<file path="src/rtl/fetch_pkg.sv">
// Shared types and defaults for the instruction prefetch unit.
// Queue entries carry the package widths; instantiate fetch_prefetch with
// AWIDTH/DWIDTH equal to FETCH_AWIDTH/FETCH_DWIDTH.
package fetch_pkg;

    localparam int          FETCH_AWIDTH   = 32;
    localparam int          FETCH_DWIDTH   = 32;
    localparam logic [31:0] FETCH_BASEADDR = 32'h0100_0000;

    // One prefetched instruction together with the PC it was fetched from
    typedef struct packed {
        logic [FETCH_AWIDTH-1:0] pc;
        logic [FETCH_DWIDTH-1:0] insn;
    } fetch_entry_t;

    // RUN fetches normally; HALT is only reachable with FETCH_MISALIGN_TRAP_EN
    typedef enum logic {
        ST_RUN  = 1'b0,
        ST_HALT = 1'b1
    } fetch_state_t;

endpackage

</file>
<file path="src/rtl/fetch_fifo.sv">
// Prefetch queue: DEPTH-entry FIFO of fetch_entry_t with synchronous flush.
// head is the registered storage slot, so a pushed entry becomes visible on
// the cycle after the push (no write-through bypass). A push into a full
// queue succeeds when a pop happens in the same cycle.
module fetch_fifo
    import fetch_pkg::*;
#(
    parameter int DEPTH = 4
) (
    input  logic                   clk,
    input  logic                   reset,
    input  logic                   push,
    input  fetch_entry_t           push_data,
    input  logic                   pop,
    input  logic                   flush,
    output fetch_entry_t           head,
    output logic                   full,
    output logic                   empty,
    output logic [$clog2(DEPTH):0] count
);

    localparam int             PW       = $clog2(DEPTH);
    localparam logic [PW:0]    FULL_CNT = DEPTH[PW:0];

    fetch_entry_t    mem [DEPTH];
    logic [PW-1:0]   wr_ptr;
    logic [PW-1:0]   rd_ptr;
    logic [PW:0]     cnt_q;
    logic            do_push;
    logic            do_pop;

    assign empty   = (cnt_q == '0);
    assign full    = (cnt_q == FULL_CNT);
    assign do_pop  = pop && !empty;
    assign do_push = push && (!full || do_pop);
    assign head    = mem[rd_ptr];
    assign count   = cnt_q;

    // Pointer and occupancy bookkeeping; flush empties the queue in one cycle
    always_ff @(posedge clk) begin
        if (reset || flush) begin
            wr_ptr <= '0;
            rd_ptr <= '0;
            cnt_q  <= '0;
        end else begin
            if (do_push) wr_ptr <= wr_ptr + 1'b1;
            if (do_pop)  rd_ptr <= rd_ptr + 1'b1;
            cnt_q <= cnt_q + {{PW{1'b0}}, do_push} - {{PW{1'b0}}, do_pop};
        end
    end

    // Entry storage, no reset needed since occupancy gates visibility
    always_ff @(posedge clk) begin
        if (do_push) mem[wr_ptr] <= push_data;
    end

endmodule

</file>
<file path="src/rtl/fetch_prefetch.sv">
// Instruction prefetch unit: sequential PC fetch into a small queue feeding
// decode, with redirect flush and drop accounting for in-flight responses.
// Optional feature macro: FETCH_MISALIGN_TRAP_EN (misaligned redirect halts
// fetch and raises fetch_misalign; otherwise the target is word aligned).
//
// Handshakes: a transfer happens on a rising edge where valid && ready; valid
// never depends combinationally on the matching ready. Memory responses
// return in request order, one per accepted request, at least one cycle later.
module fetch_prefetch
    import fetch_pkg::*;
#(
    parameter int                AWIDTH   = FETCH_AWIDTH,
    parameter int                DWIDTH   = FETCH_DWIDTH,
    parameter logic [AWIDTH-1:0] BASEADDR = AWIDTH'(FETCH_BASEADDR),
    parameter int                DEPTH    = 4
) (
    input  logic              clk,
    input  logic              reset,
    output logic              imem_req_valid,
    output logic [AWIDTH-1:0] imem_req_addr,
    input  logic              imem_req_ready,
    input  logic              imem_rsp_valid,
    input  logic [DWIDTH-1:0] imem_rsp_data,
    input  logic              redirect_valid,
    input  logic [AWIDTH-1:0] redirect_pc,
    output logic              dec_valid,
    output logic [AWIDTH-1:0] dec_pc,
    output logic [DWIDTH-1:0] dec_insn,
    input  logic              dec_ready,
    output logic              fetch_misalign
);

    localparam int          CW      = $clog2(DEPTH) + 1;
    // Drop count is wider than the queue: back-to-back redirects can stack
    // several generations of abandoned requests in the memory pipeline.
    localparam int          DROP_W  = CW + 4;
    localparam logic [CW:0] DEPTH_L = DEPTH[CW:0];

    fetch_state_t      state_q;
    fetch_state_t      state_d;
    logic [AWIDTH-1:0] pc_q;
    logic [AWIDTH-1:0] rsp_pc_q;      // PC of the next response that will be kept
    logic [CW-1:0]     out_q;         // accepted requests whose response is wanted
    logic [DROP_W-1:0] drop_q;        // responses still to be discarded
    logic [AWIDTH-1:0] redir_pc;
    logic [CW:0]       inflight_sum;
    logic              accept;
    logic              rsp_drop;
    logic              rsp_keep;
    logic              dec_pop;

    fetch_entry_t      push_entry;
    fetch_entry_t      head_entry;
    logic              fifo_full;
    logic              fifo_empty;
    logic [CW-1:0]     fifo_count;

    // Low two bits are cleared; with the trap enabled a nonzero pair halts instead
    assign redir_pc     = redirect_pc & ~AWIDTH'(3);
    assign inflight_sum = {1'b0, fifo_count} + {1'b0, out_q};

    assign imem_req_valid = !reset && (state_q == ST_RUN) && !fifo_full &&
                            (inflight_sum < DEPTH_L);
    assign imem_req_addr  = pc_q;
    assign accept         = imem_req_valid && imem_req_ready;

    // A response is discarded while drops are pending, on a redirect, or in HALT
    assign rsp_drop = imem_rsp_valid && (drop_q != '0);
    assign rsp_keep = imem_rsp_valid && (drop_q == '0) && !redirect_valid &&
                      (state_q == ST_RUN);
    // Redirect beats the decode handshake: the head is flushed, not consumed
    assign dec_pop  = !fifo_empty && dec_ready && !redirect_valid;

    assign push_entry.pc   = FETCH_AWIDTH'(rsp_pc_q);
    assign push_entry.insn = FETCH_DWIDTH'(imem_rsp_data);

    fetch_fifo #(.DEPTH(DEPTH)) u_fifo (
        .clk       (clk),
        .reset     (reset),
        .push      (rsp_keep),
        .push_data (push_entry),
        .pop       (dec_pop),
        .flush     (redirect_valid),
        .head      (head_entry),
        .full      (fifo_full),
        .empty     (fifo_empty),
        .count     (fifo_count)
    );

    assign dec_valid = !fifo_empty;
    assign dec_pc    = AWIDTH'(head_entry.pc);
    assign dec_insn  = DWIDTH'(head_entry.insn);

    // State register
    always_ff @(posedge clk) begin
        if (reset) state_q <= ST_RUN;
        else       state_q <= state_d;
    end

    // Next state: only a misaligned redirect (trap build) leaves RUN
    always_comb begin
        state_d = state_q;
`ifdef FETCH_MISALIGN_TRAP_EN
        if (state_q == ST_RUN && redirect_valid && redirect_pc[1:0] != 2'b00)
            state_d = ST_HALT;
`endif
    end

`ifdef FETCH_MISALIGN_TRAP_EN
    assign fetch_misalign = (state_q == ST_HALT);
`else
    assign fetch_misalign = 1'b0;
`endif

    // PC, response PC, outstanding and drop counters
    always_ff @(posedge clk) begin
        if (reset) begin
            pc_q     <= BASEADDR;
            rsp_pc_q <= BASEADDR;
            out_q    <= '0;
            drop_q   <= '0;
        end else if (redirect_valid) begin
            // Everything in flight, including a request accepted right now,
            // becomes a drop; a response arriving now consumes one of them.
            pc_q     <= redir_pc;
            rsp_pc_q <= redir_pc;
            out_q    <= '0;
            drop_q   <= drop_q + DROP_W'(out_q) + DROP_W'(accept)
                        - DROP_W'(imem_rsp_valid);
        end else begin
            if (accept)   pc_q     <= pc_q + AWIDTH'(4);
            if (rsp_keep) rsp_pc_q <= rsp_pc_q + AWIDTH'(4);
            if (rsp_drop) drop_q   <= drop_q - DROP_W'(1);
            out_q <= out_q + CW'(accept) - CW'(rsp_keep);
        end
    end

endmodule

</file>
<file path="config.mk">
export PLATFORM = ihp-sg13g2
export DESIGN_NAME = fetch_prefetch
export DESIGN_NICKNAME = d
export VERILOG_FILES = /design/src/rtl/fetch_pkg.sv /design/src/rtl/fetch_fifo.sv /design/src/rtl/fetch_prefetch.sv
export SDC_FILE = /design/constraint.sdc
export NUM_CORES = 1
export LEC_CHECK = 0
export BUFFER_PORTS_ARGS = -buffer_cell sg13g2_buf_2
export CORE_MARGIN = 25
export CORE_UTILIZATION = 53
export CTS_CLUSTER_SIZE = 7
export DETAILED_ROUTE_END_ITERATION = 10
export PLACE_DENSITY = 0.85
export SLEW_MARGIN = 20
export SYNTH_ARGS = -nofsm -noshare
export SYNTH_HDL_FRONTEND = slang
export SYNTH_SLANG_ARGS = --single-unit
</file>
<file path="constraint.sdc">
create_clock -name clk -period 1.8 [get_ports clk]
set_input_delay 0.09 -clock clk [delete_from_list [all_inputs] [get_ports clk]]
set_output_delay 0.09 -clock clk [all_outputs]
set_load 0.05 [all_outputs]
</file>
==> results.yml, run 1 <==
job:
  drv_cap: 0
global_routing:
  grt.total_usage_pct: 8.70
  largest_net_degree_at_the_start_of_global_routing: 9
  globalRouteOverflowTotal: 0
  grt_antenna_before_repair: 0
  first_global_vias: 11100
  grt_first_pass_wirelength_um: 80300
final_layout:
  layout.filler_cells: 2180
  areaGrowthSynthToFinish_pct: 24.9
  nets: 1849
  share_of_post_route_cells_with_drive_strength_above_1_pct: 15.2
  insertedDiodeCount: 0
routing:
  final_antenna_net_count: 0
  routedLengthmetal2_um: 29500
  detail_route.wirelength_um: 52900
  dr.pass1.iters: 5
  wl_per_cell_um: 29.7
  drtIter0Drc: 556
  sum_of_metal3_wire_segment_lengths_after_detailed_routing_um: 22200
  post_route_drc_violation_count: 0
  total_length_of_routed_metal4_wires_um: 1190
  viasPerCell: 5.78
  route.vias.total: 10300
yosys:
  yosysSeqAreaShare_pct: 56.8
  synth_top_area_share_pct: 56.8
  synth.cells.most_frequent: "327 x dfrbpq_1, 247 x mux2_1, 70 x buf_1, 65 x a21oi_1, 62 x mux4_1"
  cell_area_after_synthesis_sq_um: 28200
  synth_top_area_cell: "dfrbpq_1"
  yosys_warnings: 1
  yosys_register_bits: 327
  post_syn_instances: 1159
  synth_most_common_cell: "dfrbpq_1"
  mean_instance_size_in_the_synthesized_netlist_sq_um: 24.4
  yosysUniqueCellTypes: 37
  ys_top_cells_by_area: "dfrbpq_1 57%, mux2_1 16%, mux4_1 8.4%, a21oi_1 2.1%, buf_1 1.8%"
  synth_flop_cell: "dfrbpq_1"
floorplanning:
  ioPinCount: 169
  floorplan.tapcells: 0
  dieArea_sq_um: 78800
  placement_rows: 60
  core_region_area_sq_um: 52100
  initial_utilization_pct: 54.1
  die_h_um: 281
  chipWidth_um: 281
setup_path:
  critPathLaunchType: "input port"
  cp.required_ns: 2.01
  cp_top_family: "buffers and inverters"
  path_buf_inv: 4
  critical_path.slowest_cell: "dlygate4sd3_1"
  critical_path.max_stage_delay_ns: 0.36
  worstPathMaxFanout: 8
  setup.worst_path.class: "in2reg"
  worst-endpoint-arrival_ns: 1.89
  path_cells: "dlygate4sd3_1 -> buf_2 -> nor3_1 -> o21ai_1 -> or4_1 -> nor4_1 -> buf_2 -> nand4_1 -> buf_4 -> o21ai_1 -> nand3_1 -> a21o_1"
  critical_path_sink_type: "flip-flop"
timing:
  relSlewSlack_pct: 86.8
  final.setup_skew_ns: 0.0143
  finalSetupTns_ns: 0
  final-max-slew-violation-count: 0
  hold_viol_final: 0
  layout_worst_path_cycle_share_pct: 93.4
  timing.final.setup_violations: 0
  worst_slew_pin_slew_ns: 0.332
  max_freq_ghz: 0.595
  timing.final.crit_period_ns: 1.68
  max_fanout_violation_count: 0
  fin_worst_hold_slack_ns: 0.0325
clock_network:
  htree_num_levels: 3
  cts_tree: "built"
  cts.sinks: 327
  cts-root-to-sink-buffers: 3
  clkLatencyLatePin_ns: 0.33
  cts_buffers: 56
  clk_root_buffer_cell: "buf_8"
  clk_slew_on_worst_s_h_paths_ns: 0.03
place:
  io_buffer_count: 161
  dpl.hpwl_um: 39900
  globalplace.congestion: 0.533
hold_path:
  hold_path.class: "in2reg"
power_and_ir_drop:
  pwr_density_cell_nw_per_um2: 631
  leak_pwr_nw: 1330
  worst_ir_drop_on_vdd_uv: 12700
outcome:
  outcome: "finished clean"
-- worst min-delay path, stage by stage --
cell	delay [ns]
buf_2	0.05
o21ai_1	0.09
a21oi_1	0.05
-- timing repair --
item,in CTS,in global routing
setup endpoints to repair,0,56
endpoints found under the hold margin,137,0
setup buffers,0,5
hold buffers,39,0
gates resized for setup,0,3
-- per-stage QoR --
stage	util (%)	setup slack [ns]	cell area, sq um	total power [mW]	cells
6_report	67.6	0.119	35300	22.2	1779
5_1_grt	67.6	-0.0132	35300	22.9	1779
4_1_cts	67.5	0.0228	35200	22.3	1774
3_5_place_dp	61.7	0.0557	32200	15.9	1677
3_3_place_gp	61.7	0.0916	32200	15.8	1677
2_1_floorplan	-	0.0952	30600	14.8	1489
-- cells by family (layout without fill, tap and decap cells) --
logic type | count (synthesis) | in the layout | synth area share (%)
DFF | 327 | 327 | 56.8
other | 2 | 332 | 0.0514
and+or+nand+nor | 197 | 197 | 6.54
xor gates and xnor gates | 66 | 66 | 3.39
muxes | 309 | 309 | 24.2
AOI/OAI and AO/OA | 130 | 130 | 4.45
buffers and inverters | 128 | 418 | 4.56
-- where the power goes --
part / total, mW / switching, mW / internal (mW)
clock network: 6.37 / 2.15 / 4.22
registers: 11.8 / 0.434 / 11.4
logic: 4.06 / 2.28 / 1.78
total: 22.2 / 4.87 / 17.4
-- flip-flops by register name, summed over array words and instances, names as in the netlist, named ones only --
signal,cells
imem_req_addr,30
u_fifo.wr_ptr,2
drop_q,7
u_fifo.count,3
out_q,3
rsp_pc_q,30
u_fifo.rd_ptr,2
u_fifo.mem,248
-- cell usage in the layout (no fill, tap or decap), types with 4 or more instances in the layout --
cell,n
a221oi_1,6
dlygate4sd3_1,39
o21ai_1,46
buf_2,181
buf_16,48
nor2b_1,6
nor2_1,37
tiehi,327
xor2_1,35
a22oi_1,4
buf_8,22
dfrbpq_1,327
tielo,5
nand2b_1,7
or2_1,8
mux2_1,247
inv_1,18
nand2_1,36
buf_4,7
nand3_1,24
a21o_1,7
xnor2_1,31
nor3_1,14
or4_1,4
a21oi_1,65
and4_1,8
and2_1,14
nand4_1,17
nand3b_1,4
mux4_1,62
buf_1,102
-- layer usage --
layer,up-vias,GRT usage [%],part of all wire [%]
Metal1,5402,-,-
Metal2,4674,22.3,56
Metal3,201,13.2,42
Metal4,0,0.220,2.3
Metal5,-,0,0
-- final cells by class --
class	instances	area (sq um)	share of cell area, %
tie cells	332	2410	6.83
clock buffers	57	2390	6.78
flip-flops and latches	327	16000	45.4
repair buffers	342	3430	9.72
inverters	18	98.0	0.278
multi-input cells	702	10900	30.9
clock inverters	1	7.26	0.0206
-- path summary, 6_finish.rpt --
kind,depth (start not counted),end,from,slack (ns)
setup / recovery,12,imem_req_addr[24],reset,0.12
setup reg to reg,10,u_fifo.mem[0][54],drop_q[1],0.13
hold reg to reg,2,u_fifo.mem[2][60],u_fifo.mem[2][60],0.29
hold / removal,3,rsp_pc_q[21],redirect_pc[21],0.03
Power figures use the tool's default switching activity.
==> run 2, diff against run 1 <==
Settings changed: CTS_BUF_LIST from default to sg13g2_buf_16.
==> results.yml, run 2 (synthesis gave the netlist of run 1 again) <==
timing:
  worst_slack_ns: 0.0767
  timing.final.crit_period_ns: 1.72
  final-max-slew-violation-count: 0
  layout_worst_path_cycle_share_pct: 95.7
  hold_viol_final: 0
  max_fanout_violation_count: 0
  timing.final.setup_violations: 0
  final.setup_skew_ns: 0.00793
  relSlewSlack_pct: 86.7
  max_freq_ghz: 0.580
  worst_slew_pin_slew_ns: 0.333
final_layout:
  mostFrequentLayoutCells: "327 x dfrbpq_1, 327 x tiehi, 247 x mux2_1, 182 x buf_2, 100 x buf_1"
  largest_register_ff_count: 248
  areaGrowthSynthToFinish_pct: 24.3
  insertedDiodeCount: 0
  layout.filler_cells: 2197
  max_flop_register: "u_fifo.mem"
  multi_input_comb_area_sq_um: 10900
  nets: 1826
  stdcell_area_sq_um: 35100
  regArea_sq_um: 16000
  share_of_post_route_cells_with_drive_strength_above_1_pct: 15.4
clock_network:
  cts.sinks: 327
  cts_tree: "built"
  cts-root-to-sink-buffers: 3
  htree_num_levels: 3
  cts_buffers: 56
  clk_root_buffer_cell: "buf_16"
  clkLatencyLatePin_ns: 0.27
  clk_slew_on_worst_s_h_paths_ns: 0.02
floorplanning:
  placement_rows: 60
  ioPinCount: 169
  initial_utilization_pct: 54.1
  floorplan.tapcells: 0
  die_h_um: 281
  chipWidth_um: 281
  dieArea_sq_um: 78800
  core_region_area_sq_um: 52100
place:
  place_area_sq_um: 32200
  globalplace.congestion: 0.533
  place_ws_ns: 0.0557
  io_buffer_count: 161
  dpl.hpwl_um: 39900
job:
  drv_cap: 0
setup_path:
  r2r_start: "u_fifo.count[1]"
  worst-r2r-setup-slack_ns: 0.11
  r2r-end: "drop_q[1]"
  critical_path.max_stage_delay_ns: 0.36
  setup.worst_path.class: "in2reg"
  rr_worst_depth: 9
  critical_path.slowest_cell: "dlygate4sd3_1"
  critPathLaunchType: "input port"
  worstPathMaxFanout: 8
  critical_path_sink_type: "flip-flop"
  worst-endpoint-arrival_ns: 1.86
  path_cells: "dlygate4sd3_1 -> buf_2 -> nor3_1 -> o21ai_1 -> buf_1 -> nor4_2 -> buf_2 -> and4_2 -> nand4_1 -> nand3b_1 -> o21ai_1 -> nor3_1"
  cp.required_ns: 1.94
routing:
  final_antenna_net_count: 0
  drtIter0Drc: 547
  total_length_of_routed_metal4_wires_um: 957
  post_route_drc_violation_count: 0
  route.vias.total: 10100
  viasPerCell: 5.75
  routedLengthmetal2_um: 28600
  wl_per_cell_um: 29.6
  dr.pass1.iters: 5
  sum_of_metal3_wire_segment_lengths_after_detailed_routing_um: 22300
  detail_route.wirelength_um: 51900
global_routing:
  grt_antenna_before_repair: 0
  globalRouteOverflowTotal: 0
  grt_first_pass_wirelength_um: 77900
  grt.total_usage_pct: 8.44
  first_global_vias: 10900
  largest_net_degree_at_the_start_of_global_routing: 9
power_and_ir_drop:
  leak_pwr_nw: 1340
  worst_ir_drop_on_vdd_uv: 12600
  pwr_density_cell_nw_per_um2: 645
hold_path:
  min_delay_path_depth: 2
  startpoint_of_the_tightest_hold_check_path: "imem_rsp_data[6]"
  hold_path.class: "in2reg"
  min_delay_worst_endpoint: "u_fifo.mem[3][6]"
outcome:
  outcome: "finished clean"
run 2: through the flow:
stage          TNS (ns)  std cells  hold slack, ns  utilization, %  power [mW]
3_3_place_gp          0       1677           0.273            61.7        15.8
3_5_place_dp          0       1677           0.284            61.7        15.9
5_1_grt         -0.0259       1756          0.0148            67.3        23.3
2_1_floorplan         0       1489           0.206               -        14.8
4_1_cts               0       1738        0.000507            66.7        22.7
6_report              0       1756          0.0412            67.3        22.6
run 2: cell type report:
| cell class | instances | area share (%) |
|---|---|---|
| inverters | 18 | 0.279 |
| repair buffers | 319 | 8.73 |
| tie cells | 332 | 6.87 |
| clock buffers | 57 | 7.37 |
| multi-input cells | 702 | 31.1 |
| clock inverters | 1 | 0.0207 |
| flip-flops and latches | 327 | 45.7 |
run 2: how the worst max path moves through the flow:
stage          cells past startpoint        startpoint                end  slack, ns
2_1_floorplan                     10  imem_req_addr[8]  imem_req_addr[29]        0.1
3_3_place_gp                       8  imem_req_addr[8]  imem_req_addr[29]       0.09
3_5_place_dp                      10         drop_q[1]  u_fifo.mem[1][44]       0.06
4_1_cts                           10         drop_q[1]  u_fifo.mem[1][44]       0.03
5_1_grt                           12             reset  imem_req_addr[29]      -0.03
6_report                          12             reset  imem_req_addr[29]       0.08
run 2: where the power goes:
group          internal, mW  total (mW)  switching (mW)
Clock                  4.60        6.80            2.20
Sequential             11.4        11.8           0.430
Combinational          1.75        4.02            2.27
Total                  17.7        22.6            4.90
run 2: timing repair:
action | 4_1_cts | 5_1_grt
gates resized for setup | 0 | 3
endpoints found under the setup margin | 0 | 39
hold buffers | 3 | 14
hold endpoints to repair | 3 | 39
setup buffers | 0 | 4
run 2: routing by layer:
metal / up-vias / track usage (%) / share of wire, %
Metal1: 5353 / - / -
Metal4: 0 / 0.148 / 1.8
Metal2: 4578 / 21.2 / 55
Metal3: 172 / 13.2 / 43
Metal5: - / 0 / 0
run 2: critical path, delay by kind of cell:
kind / cells / cell delay [ns]
AO/OA/AOI/OAI: 2 / 0.14
AND/OR/NAND/NOR: 6 / 0.85
buffers and inverters: 4 / 0.77
==> run 3, diff against run 2 <==
Settings changed: CORE_UTILIZATION 53 to 46, PLACE_DENSITY 0.85 to 0.76.
==> results.yml, run 3 (synthesis gave the netlist of run 1 again) <==
clock_network:
  clk_slew_on_worst_s_h_paths_ns: 0.02
  cts_buffers: 56
  htree_num_levels: 3
  cts_tree: "built"
  clk_root_buffer_cell: "buf_16"
  clkLatencyLatePin_ns: 0.27
  cts.sinks: 327
  cts-root-to-sink-buffers: 3
timing:
  hold_viol_final: 0
  max_freq_ghz: 0.584
  max_fanout_violation_count: 0
  worst_slack_ns: 0.0883
  unrepaired_setup_endpoints_after_global_routing: "yes"
  worst_slew_pin_slew_ns: 0.359
  timing.final.setup_violations: 0
  timing.final.crit_period_ns: 1.71
  relSlewSlack_pct: 85.7
  final-max-slew-violation-count: 0
  final.setup_skew_ns: 0.00954
  layout_worst_path_cycle_share_pct: 95.1
power_and_ir_drop:
  clock_power_share_pct: 30.1
  power_report.internal_total_mw: 17.8
  pwr_density_cell_nw_per_um2: 642
  netSwitchingFraction_pct: 21.6
  power.switching_mw: 4.89
  leak_pwr_nw: 1850
  combinationalPowerShare_pct: 17.9
  p_seq_share_pct: 52.1
  worst_ir_drop_on_vdd_uv: 5410
setup_path:
  worstPathMaxFanout: 8
  cp.required_ns: 1.95
  critical_path_sink_type: "flip-flop"
  setup.worst_path.class: "reg2reg"
  critPathLaunchType: "flip-flop"
  worst-endpoint-arrival_ns: 1.86
global_routing:
  first_global_vias: 10900
  metal3_usage_pct: 11.9
  grt_use_metal2_pct: 18.7
  use_metal4_pct: 0.173
  largest_net_degree_at_the_start_of_global_routing: 9
  grt_first_pass_wirelength_um: 78600
  gr-max-usage-layer: "Metal2"
  grt.total_usage_pct: 7.54
  globalRouteOverflowTotal: 0
  grt_antenna_before_repair: 0
job:
  drv_cap: 0
final_layout:
  insertedDiodeCount: 0
  max_flop_register: "u_fifo.mem"
  largest_register_ff_count: 248
  final_core_util_pct: 58.1
  share_of_post_route_cells_with_drive_strength_above_1_pct: 15.4
  areaGrowthSynthToFinish_pct: 24.9
  mostFrequentLayoutCells: "327 x dfrbpq_1, 327 x tiehi, 247 x mux2_1, 187 x buf_2, 100 x buf_1"
  nets: 1841
  final-instance-count-excl-fill: 1771
hold_path:
  hold_path.class: "in2reg"
floorplanning:
  placement_rows: 65
  initial_utilization_pct: 46.5
  ioPinCount: 169
  die_h_um: 298
  core_region_area_sq_um: 60700
  chipWidth_um: 298
  floorplan.tapcells: 0
  dieArea_sq_um: 88600
routing:
  route.vias.total: 10000
  detail_route.wirelength_um: 51900
  drtIter0Drc: 397
  final_antenna_net_count: 0
  post_route_drc_violation_count: 0
  dr.pass1.iters: 4
  wl_per_cell_um: 29.3
  viasPerCell: 5.67
place:
  dpl.hpwl_um: 39900
  placed_cells_incl_taps: 1679
  io_buffer_count: 161
  globalplace.congestion: 0.539
  place_ws_ns: 0.0647
outcome:
  outcome: "finished clean"
==> run 3: what timing repair did <==
item,4_1_cts,5_1_grt
hold buffers,11,20
setup buffers,0,3
resized for setup,0,2
endpoints found under the hold margin,15,55
setup endpoints to repair,0,9
==> run 3: power by group through the flow <==
| stage | Clock [mW] | Sequential, mW | Combinational, mW |
|---|---|---|---|
| after floorplan | 0 | 11.8 | 2.99 |
| after global placement | 0 | 11.8 | 3.98 |
| after detailed placement | 0 | 11.9 | 4.03 |
| after CTS | 6.87 | 11.8 | 4.08 |
| after global routing | 7.17 | 11.9 | 4.35 |
| final | 6.81 | 11.8 | 4.05 |
==> run 3: worst paths after layout <==
path | start | end | slack, ns | cells after the start
max reg2reg | drop_q[0] | u_fifo.mem[1][24] | 0.09 | 10
min | imem_rsp_data[28] | u_fifo.mem[2][28] | 0.04 | 2
max | drop_q[0] | u_fifo.mem[1][24] | 0.09 | 10
min reg2reg | u_fifo.mem[2][60] | u_fifo.mem[2][60] | 0.29 | 2
==> run 3: area by class of cell <==
class,count,area (sq um)
fillers,2969,25500
flip-flops and latches,327,16000
multi-input cells,702,10900
repair buffers,334,3230
clock buffers,57,2590
tie cells,332,2410
inverters,18,98.0
clock inverters,1,7.26
==> run 3: layer usage <==
layer	share of wire, %	wire (um)
Metal5	0	0
Metal4	1.4	704
Metal3	43	22500
Metal2	55	28600
==> run 3: worst max-delay path: stages, from the launching register on <==
cell and delay [ns]:
dfrbpq_1 0.18, nor4_2 0.18, nand3_1 0.18, nor2_2 0.10
nand2_2 0.08, a21oi_2 0.13, nand2_1 0.12, nor2_2 0.10
buf_8 0.11, buf_1 0.19, mux2_1 0.21
==> run 3: through the flow <==
| stage | hold slack, ns | TNS [ns] | power [mW] | instance area (sq um) |
|---|---|---|---|---|
| 2_1_floorplan | 0.206 | 0 | 14.8 | 30600 |
| 3_3_place_gp | 0.250 | 0 | 15.8 | 32100 |
| 3_5_place_dp | 0.243 | 0 | 15.9 | 32100 |
| 4_1_cts | 0.000732 | 0 | 22.7 | 34900 |
| 5_1_grt | 0.000712 | -0.0137 | 23.4 | 35300 |
| 6_report | 0.0447 | 0 | 22.6 | 35300 |
